## src/rtl/pingpong_fill_ctrl.sv

```systemverilog
// pingpong_fill_ctrl: write-side sequencer for two ping-pong frame buffers.
// Accepts a valid/ready pixel stream, writes whole frames alternately into
// buffer 0 and buffer 1, and tracks which buffers hold an unread frame.
module pingpong_fill_ctrl #(
    parameter int unsigned ADDR_W = 20
) (
    input  logic              clk,
    input  logic              reset,
    input  logic              CSWrite,
    input  logic [9:0]        AIPOut,
    input  logic [9:0]        AILOut,
    input  logic              PixValid,
    output logic              PixReady,
    output logic              WE0,
    output logic              WE1,
    output logic [ADDR_W-1:0] WAddr,
    input  logic              Rel0,
    input  logic              Rel1,
    output logic              Buf0Full,
    output logic              Buf1Full,
    output logic              FrameDone
);

    typedef enum logic [1:0] {
        ST_IDLE,
        ST_FILL0,
        ST_FILL1,
        ST_WAIT
    } state_e;

    state_e              state_q, state_d;
    logic                target_q, target_d;
    logic                buf0_full_q, buf0_full_d;
    logic                buf1_full_q, buf1_full_d;
    logic [ADDR_W-1:0]   waddr_q, waddr_d;
    logic                frame_done_q, frame_done_d;
    logic [ADDR_W-1:0]   frame_len_q, frame_len_d;

    logic [19:0]         prod20;
    logic [ADDR_W-1:0]   frame_len_new;
    logic                len_zero;
    logic                pix_ready;
    logic                beat;
    logic                last_beat;
    logic                target_full;
    logic                other_full;

    // Frame length candidate and handshake decode
    always_comb begin
        prod20        = {10'd0, AIPOut} * {10'd0, AILOut};
        frame_len_new = ADDR_W'(prod20);
        len_zero      = (prod20 == 20'd0);
        pix_ready     = (state_q == ST_FILL0) || (state_q == ST_FILL1);
        beat          = PixValid && pix_ready;
        last_beat     = beat && (waddr_q == (frame_len_q - ADDR_W'(1)));
        target_full   = target_q ? buf1_full_q : buf0_full_q;
        // target_q always names the buffer being filled while in FILLn
        other_full    = target_q ? buf0_full_q : buf1_full_q;
    end

    // Next-state logic: sequencing, address counting and full-flag tracking
    always_comb begin
        state_d      = state_q;
        target_d     = target_q;
        buf0_full_d  = buf0_full_q;
        buf1_full_d  = buf1_full_q;
        waddr_d      = waddr_q;
        frame_done_d = 1'b0;
        frame_len_d  = frame_len_q;

        // Releases first so that a last-beat set below takes priority
        if (Rel0 && (state_q != ST_FILL0)) buf0_full_d = 1'b0;
        if (Rel1 && (state_q != ST_FILL1)) buf1_full_d = 1'b0;

        case (state_q)
            ST_IDLE: begin
                if (CSWrite && !len_zero) begin
                    if (target_full) begin
                        state_d = ST_WAIT;
                    end else begin
                        state_d     = target_q ? ST_FILL1 : ST_FILL0;
                        frame_len_d = frame_len_new;
                    end
                end
            end
            ST_FILL0, ST_FILL1: begin
                if (beat) begin
                    if (!last_beat) begin
                        waddr_d = waddr_q + ADDR_W'(1);
                    end else begin
                        waddr_d      = '0;
                        frame_done_d = 1'b1;
                        target_d     = ~target_q;
                        if (state_q == ST_FILL0) buf0_full_d = 1'b1;
                        else                     buf1_full_d = 1'b1;
                        if (!CSWrite || len_zero) begin
                            state_d = ST_IDLE;
                        end else if (other_full) begin
                            state_d = ST_WAIT;
                        end else begin
                            state_d     = target_q ? ST_FILL0 : ST_FILL1;
                            frame_len_d = frame_len_new;
                        end
                    end
                end
            end
            ST_WAIT: begin
                if (!CSWrite) begin
                    state_d = ST_IDLE;
                end else if (!target_full && !len_zero) begin
                    state_d     = target_q ? ST_FILL1 : ST_FILL0;
                    frame_len_d = frame_len_new;
                end
            end
            default: state_d = ST_IDLE;
        endcase
    end

    // State registers with synchronous reset
    always_ff @(posedge clk) begin
        if (reset) begin
            state_q      <= ST_IDLE;
            target_q     <= 1'b0;
            buf0_full_q  <= 1'b0;
            buf1_full_q  <= 1'b0;
            waddr_q      <= '0;
            frame_done_q <= 1'b0;
            frame_len_q  <= '0;
        end else begin
            state_q      <= state_d;
            target_q     <= target_d;
            buf0_full_q  <= buf0_full_d;
            buf1_full_q  <= buf1_full_d;
            waddr_q      <= waddr_d;
            frame_done_q <= frame_done_d;
            frame_len_q  <= frame_len_d;
        end
    end

    assign PixReady  = pix_ready;
    assign WE0       = beat && (state_q == ST_FILL0);
    assign WE1       = beat && (state_q == ST_FILL1);
    assign WAddr     = waddr_q;
    assign Buf0Full  = buf0_full_q;
    assign Buf1Full  = buf1_full_q;
    assign FrameDone = frame_done_q;

endmodule
```

## config.mk

```make
export PLATFORM = ihp-sg13g2
export DESIGN_NAME = pingpong_fill_ctrl
export DESIGN_NICKNAME = d
export VERILOG_FILES = /design/src/rtl/pingpong_fill_ctrl.sv
export SDC_FILE = /design/constraint.sdc
export NUM_CORES = 1
export LEC_CHECK = 0
export BUFFER_PORTS_ARGS = -buffer_cell sg13g2_buf_2
export CAP_MARGIN = 40
export CORE_ASPECT_RATIO = 0.9
export CORE_UTILIZATION = 30
export DETAILED_ROUTE_END_ITERATION = 10
export PLACE_DENSITY = 0.49
export REMOVE_ABC_BUFFERS = 1
export SYNTH_ARGS = -nofsm -noshare
export SYNTH_HDL_FRONTEND = slang
export SYNTH_SLANG_ARGS = --single-unit
```

## constraint.sdc

```tcl
create_clock -name clk -period 7.3 [get_ports clk]
set_input_delay 1.095 -clock clk [delete_from_list [all_inputs] [get_ports clk]]
set_output_delay 1.095 -clock clk [all_outputs]
set_load 0.02 [all_outputs]
```

* Word-level counts from Yosys, hierarchy flattened
Index checks and enable logic that the tools add are counted.
** Operators by class
- Add/sub/neg operators :: 2
- Reductions and logical operators :: 21
- Bitwise operators :: 3
- Multiplexer cells :: 34
- Multipliers :: 1
- Eq/ne operators :: 15
** Operators with widths (number)
- $mux W20 :: 9
- $pmux W20 S3 :: 1
- $add A20 B1 Y20 const B :: 1
- $eq A20 B20 Y1 :: 1
- $logic_not A20 Y1 :: 1
- $mul A10 B10 Y20 :: 1
- $mux W2 :: 10
- $sub A20 B1 Y20 const B :: 1
- $ne A2 B2 Y1 const B :: 9
- $mux W1 :: 13
- $logic_and A1 B1 Y1 :: 8
- $reduce_and A8 Y1 :: 1
- $pmux W2 S3 :: 1
- $eq A2 B2 Y1 const B :: 2
- $reduce_and A4 Y1 :: 1
- $logic_not A1 Y1 :: 3
- $ne A3 B3 Y1 const B :: 1
- $not A1 Y1 :: 3
- $reduce_and A3 Y1 :: 1
- $reduce_or A3 Y1 :: 1
- $eq A2 B1 Y1 const B :: 1
- $logic_not A2 Y1 :: 1
- $logic_or A1 B1 Y1 :: 2
- $ne A2 B1 Y1 const B :: 1
- other kinds (2) :: 2
** Storage, ports and cells
- Register bits after elaboration :: 46
- Word-level logic and storage cells :: 83
- Input bits :: 26
- Output and inout port bits :: 26

* Longest topological paths before layout
Gate-level depths: netlist of the first run.
- Word-level depth :: 7
- Gate-level depth with buffers :: 27

* Least setup slack after synthesis of the first run
Ideal clock, no wire load.
- Kind :: in2reg
- From :: input AIPOut[6]
- To :: register state_q[0]
- Data required time :: 7.175 ns
- Path buffers :: 4
- Arrival time :: 4.151 ns
- Setup slack :: 3.025 ns
- Cell stages on the path :: 24
- Path through :: buf_8 nand2_1 xor2_1 xnor2_1 xnor2_1 xnor2_1 buf_1 mux2_1 nor2_1 xnor2_1 xnor2_1 o21ai_1 a221oi_1 or2_1 buf_2 a221oi_1 xnor2_1 nand4_1 nor4_2 o21ai_1 a221oi_1 buf_2 or4_1 nand3_1
** Between the ends
- Cells in the longest elaborated chain, start to end :: 7
- Elaborated cells between the ends (all ways) :: 13
- Classes of those cells :: mul (1); eq/ne (2); mux (4); reduce/logical (6)
** RTL lines
- start: declaration :: RTL line 10 : input logic [9:0] AIPOut,
- $mul A10 B10 Y20 (*) :: RTL line 50 : prod20 = {10'd0, AIPOut} * {10'd0, AILOut};
- $logic_not A20 Y1 (*) :: RTL line 52 : len_zero = (prod20 == 20'd0);
- $logic_or A1 B1 Y1 :: RTL line 96 : if (!CSWrite || len_zero) begin
- $mux W2 :: RTL line 96
- $mux W2 :: RTL line 88 : if (!last_beat) begin
- $mux W2 :: RTL line 87 : if (beat) begin
- $pmux W2 S3 :: RTL line 75 : case (state_q)
- end signal: assignment :: RTL line 130 : state_q <= state_d;
- end: declaration :: RTL line 31 : state_e state_q, state_d;
Every way passes the cells marked *; elsewhere a longest branch is shown, timed or not. The select of a mux whose other input is x is not followed.
A chain may end at the register's enable or synchronous reset.

* Worst setup path in the final report of the first run
- From :: input AIPOut[6]
- To :: register frame_len_q[4]
** Between the ends
- Cells in the longest elaborated chain, start to end :: 6
- Elaborated cells between the ends (all ways) :: 10
- Classes of those cells :: mul (1); eq/ne (3); reduce/logical (6)
** RTL lines
- $mul A10 B10 Y20 (*) :: RTL line 50
- $logic_not A20 Y1 (*) :: RTL line 52
- $logic_not A1 Y1 :: RTL line 77, 110
- $logic_and A1 B1 Y1 (on tied branches) :: RTL line 110, 77
- $ne A2 B2 Y1 (no source line)
- $reduce_and A8 Y1 (no source line) (*)
- end signal: assignment :: RTL line 136 : frame_len_q <= frame_len_d;
- end: declaration :: RTL line 37 : logic [ADDR_W-1:0] frame_len_q, frame_len_d;
Every way passes the cells marked *; elsewhere a longest branch is shown, timed or not.

==> impl_metrics.tcl, run 1 <==
set metrics [dict create \
    outcome "finished, final reports clean" \
    place.gp.congestion 0.481 \
    period_needed_ns 5.26 \
    cts.sinks 46 \
    worstPathRequired_ns 7.35 \
    slowest_stage "o21ai_1" \
    startpoint_type "input pin" \
    tap_cells 0 \
    clk_pin_slew_ns 0.03 \
    yosys.area_share.xor_xnor 0.193 \
    rsz0062_at_grt "false" \
    mostFrequentLayoutCell "nand2_1" \
    drtIter0Drc 250 \
    synth_compound_area_frac 0.178 \
    drt-total-wl_um 29100 \
    synth_cells 1228 \
    pre_cts_slack_ns 1.84 \
    firstDrtPassIters 4 \
    worstReg2RegStart "frame_len_q[0]" \
    drv_fanout 0 \
    finalHoldViolations 0 \
    cts-resized-gates 0 \
    seqCellArea_um2 2250 \
    setup_slack_ns 2.04 \
    hold_buffers 0 \
    worstPathMaxFanout 8 \
    synthSimpleGateAreaFrac 0.343 \
    drive_gt1_frac 0.0572 \
    die_area_um2 65700 \
    synth_top_area_cell "dfrbpq_1" \
    gr-usage-all-layers 0.0576 \
    hpwl_um 24600 \
    grt_max_degree 9 \
    htree_levels 3 \
    syn2layout_area_growth_pct 1.53 \
    ant_nets 0 \
    ys_warn_count 1 \
    ir_drop_v 0.00565 \
    cts_tree "done" \
    synth.avg_cell_area_um2 12.0 \
    ys_seq_elements 46 \
    critPathMaxStageDelay_ns 0.28 \
    cts_root_buf "buf_8" \
    cts_buffer_depth 2 \
    period_share 0.721 \
    ys_seq_area_frac 0.153 \
    relSlewSlack 0.849 \
    io_buffers 51 \
    placed_cell_area_um2 14700 \
    setup_tns_ns 0 \
    synthTopCellsByArea "dfrbpq_1 15%, xnor2_1 13%, nand2_1 8.3%" \
    p_per_area_nw_per_um2 107 \
    drc 0 \
    post-cts-setup-buffers 0 \
    yosys.area.top_type_share 0.153 \
    synth_mux_area_frac 0.0321 \
    clock_latency_ns 0.17 \
    rows 55 \
    worst_slew_pin_slew_ns 0.379 \
    overflow 0 \
    synth_area_um2 14700 \
    fmax_mhz 190 \
    stdcell_area_um2 14900 \
    wire_per_inst_um 22.2 \
    diodes 0 \
    min_from "frame_len_q[10]" \
    cts_buffers 9 \
    final_cell_mix "169 x nand2_1, 131 x xnor2_1, 114 x nor2_1" \
    grt_pass1_vias 8055 \
    via_per_inst 6.08 \
    multi_input_area_um2 11000 \
    min_path_type "register to register" \
    ys_types 36 \
    cp-end-kind "register" \
    crit_start "AIPOut[6]" \
    fillers 3385 \
    ios 52 \
    die_w_um 268 \
    coreArea_um2 48400 \
    num_vias 7975 \
    initial_core_util 0.304 \
    maxCapViolCount 0 \
    crit_type "input pin to register" \
    crit_path_frequent_cell "buf_1" \
    arrival_ns 5.31 \
    grt_pass1_wl_um 47500 \
    die_h_um 245 \
    power_leakage_nw 2120 \
    finalSetupViolCount 0 \
    synth_comb_area_leader "simple AND/OR/NAND/NOR gates" \
    drv_slew 0 \
    antenna_found_initial 0 \
    final_nets 1337 \
    fin_skew_ns 0.00255 \
]
[per-layer routing]
metal | up-vias | wire length, µm | GRT usage
Metal3 | 84 | 14100 | 0.103
Metal4 | 0 | 355 | 0
Metal2 | 3555 | 14700 | 0.129
Metal1 | 4336 | - | -
Metal5 | - | 0 | 0
[cell usage after synthesis (all sizes together)]
| cell type | number |
|---|---|
| nand2 | 178 |
| xnor2 | 131 |
| nor2 | 115 |
| buf | 93 |
| o21ai | 92 |
| a21oi | 87 |
| xor2 | 64 |
| dfrbpq | 46 |
| and2 | 42 |
| nand2b | 35 |
| nand3 | 35 |
| nor3 | 34 |
| a21o | 32 |
| inv | 32 |
| a22oi | 29 |
| nand4 | 29 |
| mux2 | 26 |
| nor4 | 22 |
| or2 | 22 |
| nor2b | 21 |
| a221oi | 19 |
| nand3b | 13 |
| and4 | 11 |
| and3 | 9 |
| or4 | 6 |
| or3 | 4 |
| tiehi | 1 |
[worst paths after layout]
| check | endpoint | slack [ns] | depth (start not counted) |
|---|---|---|---|
| max | frame_len_q[4] | 2.04 | 26 |
| min | frame_len_q[10] | 0.31 | 2 |
| max reg2reg | frame_len_q[4] | 3.56 | 22 |
| min reg2reg | frame_len_q[10] | 0.31 | 2 |
[report_power, final]
group          total, W  switching [W]  internal [W]
sequential     0.000415      0.0000234      0.000392
clock          0.000157      0.0000640     0.0000914
combinational   0.00102       0.000587      0.000435
[area by class of cell]
type	count	area share
Clock buffer	9	0.0142
Clock inverter	2	0.000730
Inverter	32	0.0117
Multi-Input combinational cell	1056	0.735
Sequential cell	46	0.151
Tie cell	46	0.0224
Timing Repair Buffer	120	0.0646
[stage by stage]
| stage | util | hold slack (ns) | total power [W] | instances |
|---|---|---|---|---|
| floorplan | - | 0.281 | 0.00123 | 1180 |
| global placement | 0.304 | 0.303 | 0.00144 | 1300 |
| detailed placement | 0.304 | 0.304 | 0.00145 | 1300 |
| CTS | 0.308 | 0.313 | 0.00161 | 1311 |
| global route | 0.308 | 0.334 | 0.00174 | 1311 |
| finish | 0.308 | 0.311 | 0.00159 | 1311 |
[state kept, by name, summed over array words and instances, names as in the netlist]
| register | flops |
|---|---|
| FrameDone | 1 |
| target_q | 1 |
| Buf1Full | 1 |
| Buf0Full | 1 |
| state_q | 2 |
| frame_len_q | 20 |
| WAddr | 20 |
[critical path: cells and delay by family]
kind	cells	cell delay, ns
compound gates	8	1.45
simple gates	8	1.07
buf+inv	6	0.93
xor+xnor	3	0.60
mux	1	0.15
[logic make-up (layout without fill, tap and decap cells)]
family,after synthesis,in the layout
compound gates,259,259
buf+inv,125,163
flops,46,46
xor+xnor,195,195
simple gates,576,576
mux,26,26
other cells,1,46
Power figures use the tool's default switching activity.
==> run 2: changes to the inputs <==
--- a/config.mk
+++ b/config.mk
@@ -10,7 +10,7 @@
 export CORE_ASPECT_RATIO = 0.9
 export CORE_UTILIZATION = 30
 export DETAILED_ROUTE_END_ITERATION = 10
-export PLACE_DENSITY = 0.49
+export PLACE_DENSITY = 0.51
 export REMOVE_ABC_BUFFERS = 1
 export SYNTH_ARGS = -nofsm -noshare
 export SYNTH_HDL_FRONTEND = slang
==> constraint.sdc (replaced) <==
create_clock -name clk -period 4.5 [get_ports clk]
set_input_delay 0.675 -clock clk [delete_from_list [all_inputs] [get_ports clk]]
set_output_delay 0.675 -clock clk [all_outputs]
set_load 0.02 [all_outputs]
==> run 2 against run 1 <==
Via count grew 4.7%. Clock skew up 0.0014 ns. Non-clock buffer count rose by 81. Sequential share of layout area shrank 0.67 points. Critical path depth is the same. Flip-flop and latch count did not move.
==> impl_metrics.tcl, run 2 (synthesis gave the netlist of run 1 again) <==
set metrics [dict create \
    outcome "finished, final reports clean" \
    die_h_um 245 \
    cp-end-kind "register" \
    setup_tns_ns 0 \
    finalSetupViolCount 0 \
    via_per_inst 6.00 \
    cts_buffers 9 \
    fmax_mhz 238 \
    final_nets 1418 \
    drc 0 \
    worst_slew_pin_slew_ns 0.342 \
    drtIter0Drc 354 \
    pre_cts_slack_ns -0.106 \
    setup_slack_ns 0.297 \
    maxCapViolCount 0 \
    antenna_found_initial 0 \
    rows 55 \
    clock_latency_ns 0.18 \
    num_vias 8350 \
    firstDrtPassIters 5 \
    worst_hold_slack_ns 0.316 \
    overflow 0 \
    grt_max_degree 9 \
    cts_buffer_depth 2 \
    cts.sinks 46 \
    post-place-cells 1340 \
    worstPathRequired_ns 4.56 \
    p_per_area_nw_per_um2 176 \
    hold_buffers 0 \
    hpwl_um 25800 \
    ir_drop_v 0.00302 \
    ios 52 \
    worstPathMaxFanout 8 \
    io_buffers 51 \
    ff2ff_path_depth 21 \
    cts_tree "done" \
    wire_per_inst_um 22.2 \
    period_share 0.934 \
    syn2layout_area_growth_pct 6.25 \
    place.gp.congestion 0.496 \
    power_leakage_nw 2070 \
    diodes 0 \
    tap_cells 0 \
    fin_skew_ns 0.00394 \
    whs_path_depth 2 \
    initial_core_util 0.304 \
    drv_fanout 0 \
    finalHoldViolations 0 \
    startpoint_type "input pin" \
    arrival_ns 4.26 \
    grt_pass1_vias 8376 \
    coreArea_um2 48400 \
    drt-total-wl_um 30900 \
    drv_slew 0 \
    mostFrequentLayoutCell "nand2_1" \
    grt_pass1_wl_um 49800 \
    final_cell_mix "169 x nand2_1, 131 x xnor2_1, 123 x buf_1" \
    cts_root_buf "buf_8" \
    period_needed_ns 4.20 \
    crit_type "input pin to register" \
    final_core_util 0.323 \
    die_w_um 268 \
    drive_gt1_frac 0.0790 \
    die_area_um2 65700 \
    clk_pin_slew_ns 0.03 \
    htree_levels 3 \
    min_path_type "register to register" \
    relSlewSlack 0.863 \
    ant_nets 0 \
    gr-usage-all-layers 0.0605 \
    fin_cells 1392 \
]
run 2: cell count changes in the layout (fill, tap and decap cells not counted), sizes merged:
| cell | delta |
|---|---|
| buf | +81 |
run 2: final timing paths:
kind                   startpoint         endpoint  slack [ns]
setup reg to reg   frame_len_q[0]   frame_len_q[8]        0.94
hold / removal    frame_len_q[10]  frame_len_q[10]        0.32
setup / recovery        AILOut[2]       state_q[1]        0.30
hold reg to reg   frame_len_q[10]  frame_len_q[10]        0.32
run 2: repair_timing:
action,in CTS,in global routing
endpoints found under the setup margin,0,22
setup buffers,0,41
gates resized for setup,0,15
hold endpoints to repair,0,0
run 2: critical path: stages:
cell and delay, ns:
buf_2 0.11, buf_2 0.14, buf_2 0.13, a22oi_1 0.07
o21ai_1 0.17, xnor2_1 0.15, xnor2_1 0.18, buf_2 0.13
and2_1 0.07, mux2_1 0.11, nor4_1 0.26, xor2_1 0.21
buf_2 0.13, nor3_2 0.14, nor3_2 0.10, or4_1 0.20
a22oi_1 0.09, o21ai_1 0.09, nor4_1 0.14, nand4_1 0.17
nor4_2 0.20, o21ai_1 0.12, a221oi_1 0.15, buf_2 0.13
or4_1 0.10, nand3_1 0.07
run 2: stage by stage:
| stage | total power, W | instance area, µm² |
|---|---|---|
| after floorplan | 0.00200 | 13700 |
| after global placement | 0.00240 | 15000 |
| after detailed placement | 0.00241 | 15000 |
| after CTS | 0.00267 | 15200 |
| after global routing | 0.00299 | 15600 |
| final | 0.00274 | 15600 |
run 2: final cells by class:
type	count	area, µm²
fill	3412	32800
multi-input combinational	1056	11000
sequential	46	2250
timing repair buffer	201	1620
tie	46	334
clock buffer	9	212
inverter	32	174
clock inverter	2	10.9
run 2: layer usage:
layer	track usage	wire, µm	up-vias
Metal4	0.000585	669	0
Metal5	0	0	-
Metal3	0.109	15000	117
Metal1	-	-	4486
Metal2	0.134	15200	3747
run 2: where the power goes:
part	total [W]	switching (W)	internal (W)
Clock	0.000260	0.000109	0.000148
Sequential	0.000674	0.0000380	0.000636
Combinational	0.00181	0.00102	0.000792
Total	0.00274	0.00116	0.00158
==> run 3: changes to the inputs <==
--- a/config.mk
+++ b/config.mk
@@ -10,7 +10,8 @@
 export CORE_ASPECT_RATIO = 0.9
 export CORE_UTILIZATION = 30
 export DETAILED_ROUTE_END_ITERATION = 10
-export PLACE_DENSITY = 0.51
+export GPL_ROUTABILITY_DRIVEN = 1
+export PLACE_DENSITY = 0.49
 export REMOVE_ABC_BUFFERS = 1
 export SYNTH_ARGS = -nofsm -noshare
 export SYNTH_HDL_FRONTEND = slang
==> constraint.sdc (replaced) <==
create_clock -name clk -period 3.9 [get_ports clk]
set_input_delay 0.585 -clock clk [delete_from_list [all_inputs] [get_ports clk]]
set_output_delay 0.585 -clock clk [all_outputs]
set_load 0.02 [all_outputs]
==> run 3 against run 2 <==
The run now ends with setup timing unresolved. Final cell count up 21%. Clock skew about the same. Non-clock buffer count rose by 291. Sequential power increased by 15%. Via count grew 9.6%. Power up 37%. Largest power group unchanged. Die area unchanged. Wire length rose by 6.8%. Largest cell class unchanged. Flip-flop and latch count unchanged. Highest routed layer unchanged. Sequential share of layout area down 2.5 points.
==> impl_metrics.tcl, run 3 (synthesis gave the netlist of run 1 again) <==
set metrics [dict create \
    ff2ff_path_depth 22 \
    period_needed_ns 3.94 \
    pre_cts_slack_ns -0.299 \
    cts_root_buf "buf_8" \
    fmax_mhz 254 \
    finalHoldViolations 0 \
    ios 52 \
    initial_core_util 0.304 \
    p_per_area_nw_per_um2 199 \
    antenna_found_initial 0 \
    rows 55 \
    crit_start "AIPOut[4]" \
    ir_drop_v 0.00549 \
    arrival_ns 3.99 \
    setup_tns_ns -0.0566 \
    worstPathMaxFanout 7 \
    tap_cells 0 \
    grt_pass1_wl_um 51600 \
    crit_type "input pin to register" \
    clk_pin_slew_ns 0.03 \
    rsz0062_at_grt "true" \
    coreArea_um2 48400 \
    drt-total-wl_um 32900 \
    cts.sinks 46 \
    grt_pass1_vias 8938 \
    gr-usage-all-layers 0.0623 \
    r2r-end "frame_len_q[12]" \
    drive_gt1_frac 0.135 \
    cts_tree "done" \
    drv_slew 0 \
    grt_max_degree 9 \
    place.gp.congestion 0.480 \
    overflow 0 \
    clock_latency_ns 0.17 \
    worstPathRequired_ns 3.95 \
    hpwl_um 27000 \
    htree_levels 3 \
    maxCapViolCount 0 \
    cts_buffer_depth 2 \
    firstDrtPassIters 5 \
    relSlewSlack 0.891 \
    wire_per_inst_um 19.6 \
    io_buffers 51 \
    hold_buffers 0 \
    die_w_um 268 \
    drv_fanout 0 \
    drc 0 \
    setup_slack_ns -0.0364 \
    syn2layout_area_growth_pct 28.3 \
    fillers 3272 \
    final_cell_mix "336 x buf_1, 154 x nand2_1, 131 x xnor2_1" \
    via_per_inst 5.44 \
    worst_slew_pin_slew_ns 0.273 \
    finalSetupViolCount 2 \
    startpoint_type "input pin" \
    power_leakage_nw 1920 \
    die_h_um 245 \
    reg2reg_setup_slack_ns 0.52 \
    final_core_util 0.389 \
    diodes 0 \
    period_share 1.01 \
    min_path_type "register to register" \
    cp-end-kind "register" \
    fin_skew_ns 0.00414 \
    seqCellArea_um2 2250 \
    cts_buffers 9 \
    final_nets 1709 \
    crit_end "state_q[0]" \
    ant_nets 0 \
    outcome "complete, but fails checks" \
    violations "setup timing" \
    mostFrequentLayoutCell "buf_1" \
    worstReg2RegStart "frame_len_q[0]" \
    drtIter0Drc 393 \
    die_area_um2 65700 \
    num_vias 9150 \
    multi_input_area_um2 11200 \
]
==> run 3: changes by cell type in the layout (fill, tap and decap cells not counted), moves of 8 or more <==
cell	before	now
buf_1	123	336
buf_8	10	43
buf_2	76	103
nand2_1	169	154
nand2_2	9	24
buf_4	1	13
a21oi_1	85	76
a21oi_2	2	11
nor4_1	20	12
nor4_2	2	10
==> run 3: layout make-up <==
type | instances | share of cell area
Sequential cell | 46 | 0.120
Clock inverter | 2 | 0.000578
Tie cell | 46 | 0.0177
Multi-Input combinational cell | 1056 | 0.596
Timing Repair Buffer | 492 | 0.246
Clock buffer | 9 | 0.0113
Inverter | 32 | 0.00924
==> run 3: how the worst min path moves through the flow <==
stage / startpoint / to / slack [ns] / depth (start not counted)
floorplan: frame_len_q[10] / frame_len_q[10] / 0.28 / 2
global placement: frame_len_q[13] / frame_len_q[13] / 0.30 / 2
detailed placement: frame_len_q[13] / frame_len_q[13] / 0.30 / 2
CTS: frame_len_q[13] / frame_len_q[13] / 0.31 / 2
global route: frame_len_q[13] / frame_len_q[13] / 0.33 / 2
finish: frame_len_q[13] / frame_len_q[13] / 0.32 / 2
==> run 3: repair_timing <==
item                       4_1_cts  5_1_grt
setup buffers                   26       63
resized for setup               16      129
pin swaps                       29      129
setup endpoints to repair       22       22
==> run 3: through the flow <==
| stage | area, µm² | total power (W) | cells | hold slack (ns) |
|---|---|---|---|---|
| global placement | 17100 | 0.00316 | 1591 | 0.301 |
| finish | 18800 | 0.00375 | 1683 | 0.318 |
| CTS | 17600 | 0.00355 | 1627 | 0.312 |
| detailed placement | 17100 | 0.00318 | 1591 | 0.302 |
| global route | 18800 | 0.00408 | 1683 | 0.327 |
| floorplan | 13700 | 0.00231 | 1180 | 0.281 |
==> run 3: critical path, cell delays in order <==
cell and delay [ns]:
buf_8 0.06, nand2_2 0.05, xnor2_1 0.13, xnor2_1 0.24
xnor2_1 0.15, buf_2 0.12, xnor2_1 0.10, buf_2 0.11
mux2_1 0.11, nand4_1 0.17, a221oi_1 0.20, o21ai_1 0.08
buf_2 0.11, o21ai_1 0.11, buf_1 0.10, a221oi_1 0.11
buf_1 0.11, o21ai_1 0.13, a21oi_2 0.10, nor4_2 0.15
nand4_1 0.17, nor4_2 0.14, buf_2 0.13, o21ai_1 0.07
a221oi_1 0.17, buf_2 0.14, or4_1 0.09, nand3_1 0.07
==> run 3: power by group <==
| part | total (W) | internal [W] | switching, W |
|---|---|---|---|
| Clock | 0.000299 | 0.000171 | 0.000126 |
| Combinational | 0.00267 | 0.00133 | 0.00134 |
| Sequential | 0.000776 | 0.000733 | 0.0000427 |
| Total | 0.00375 | 0.00223 | 0.00151 |
==> run 3: metal layers <==
layer / part of all wire / vias to the layer above / wire length [µm] / track usage
Metal2: 0.53 / 3965 / 17500 / 0.145
Metal3: 0.45 / 109 / 14900 / 0.108
Metal4: 0.017 / 0 / 549 / 0.000325
Metal5: 0 / - / 0 / 0
Metal1: - / 5076 / - / -
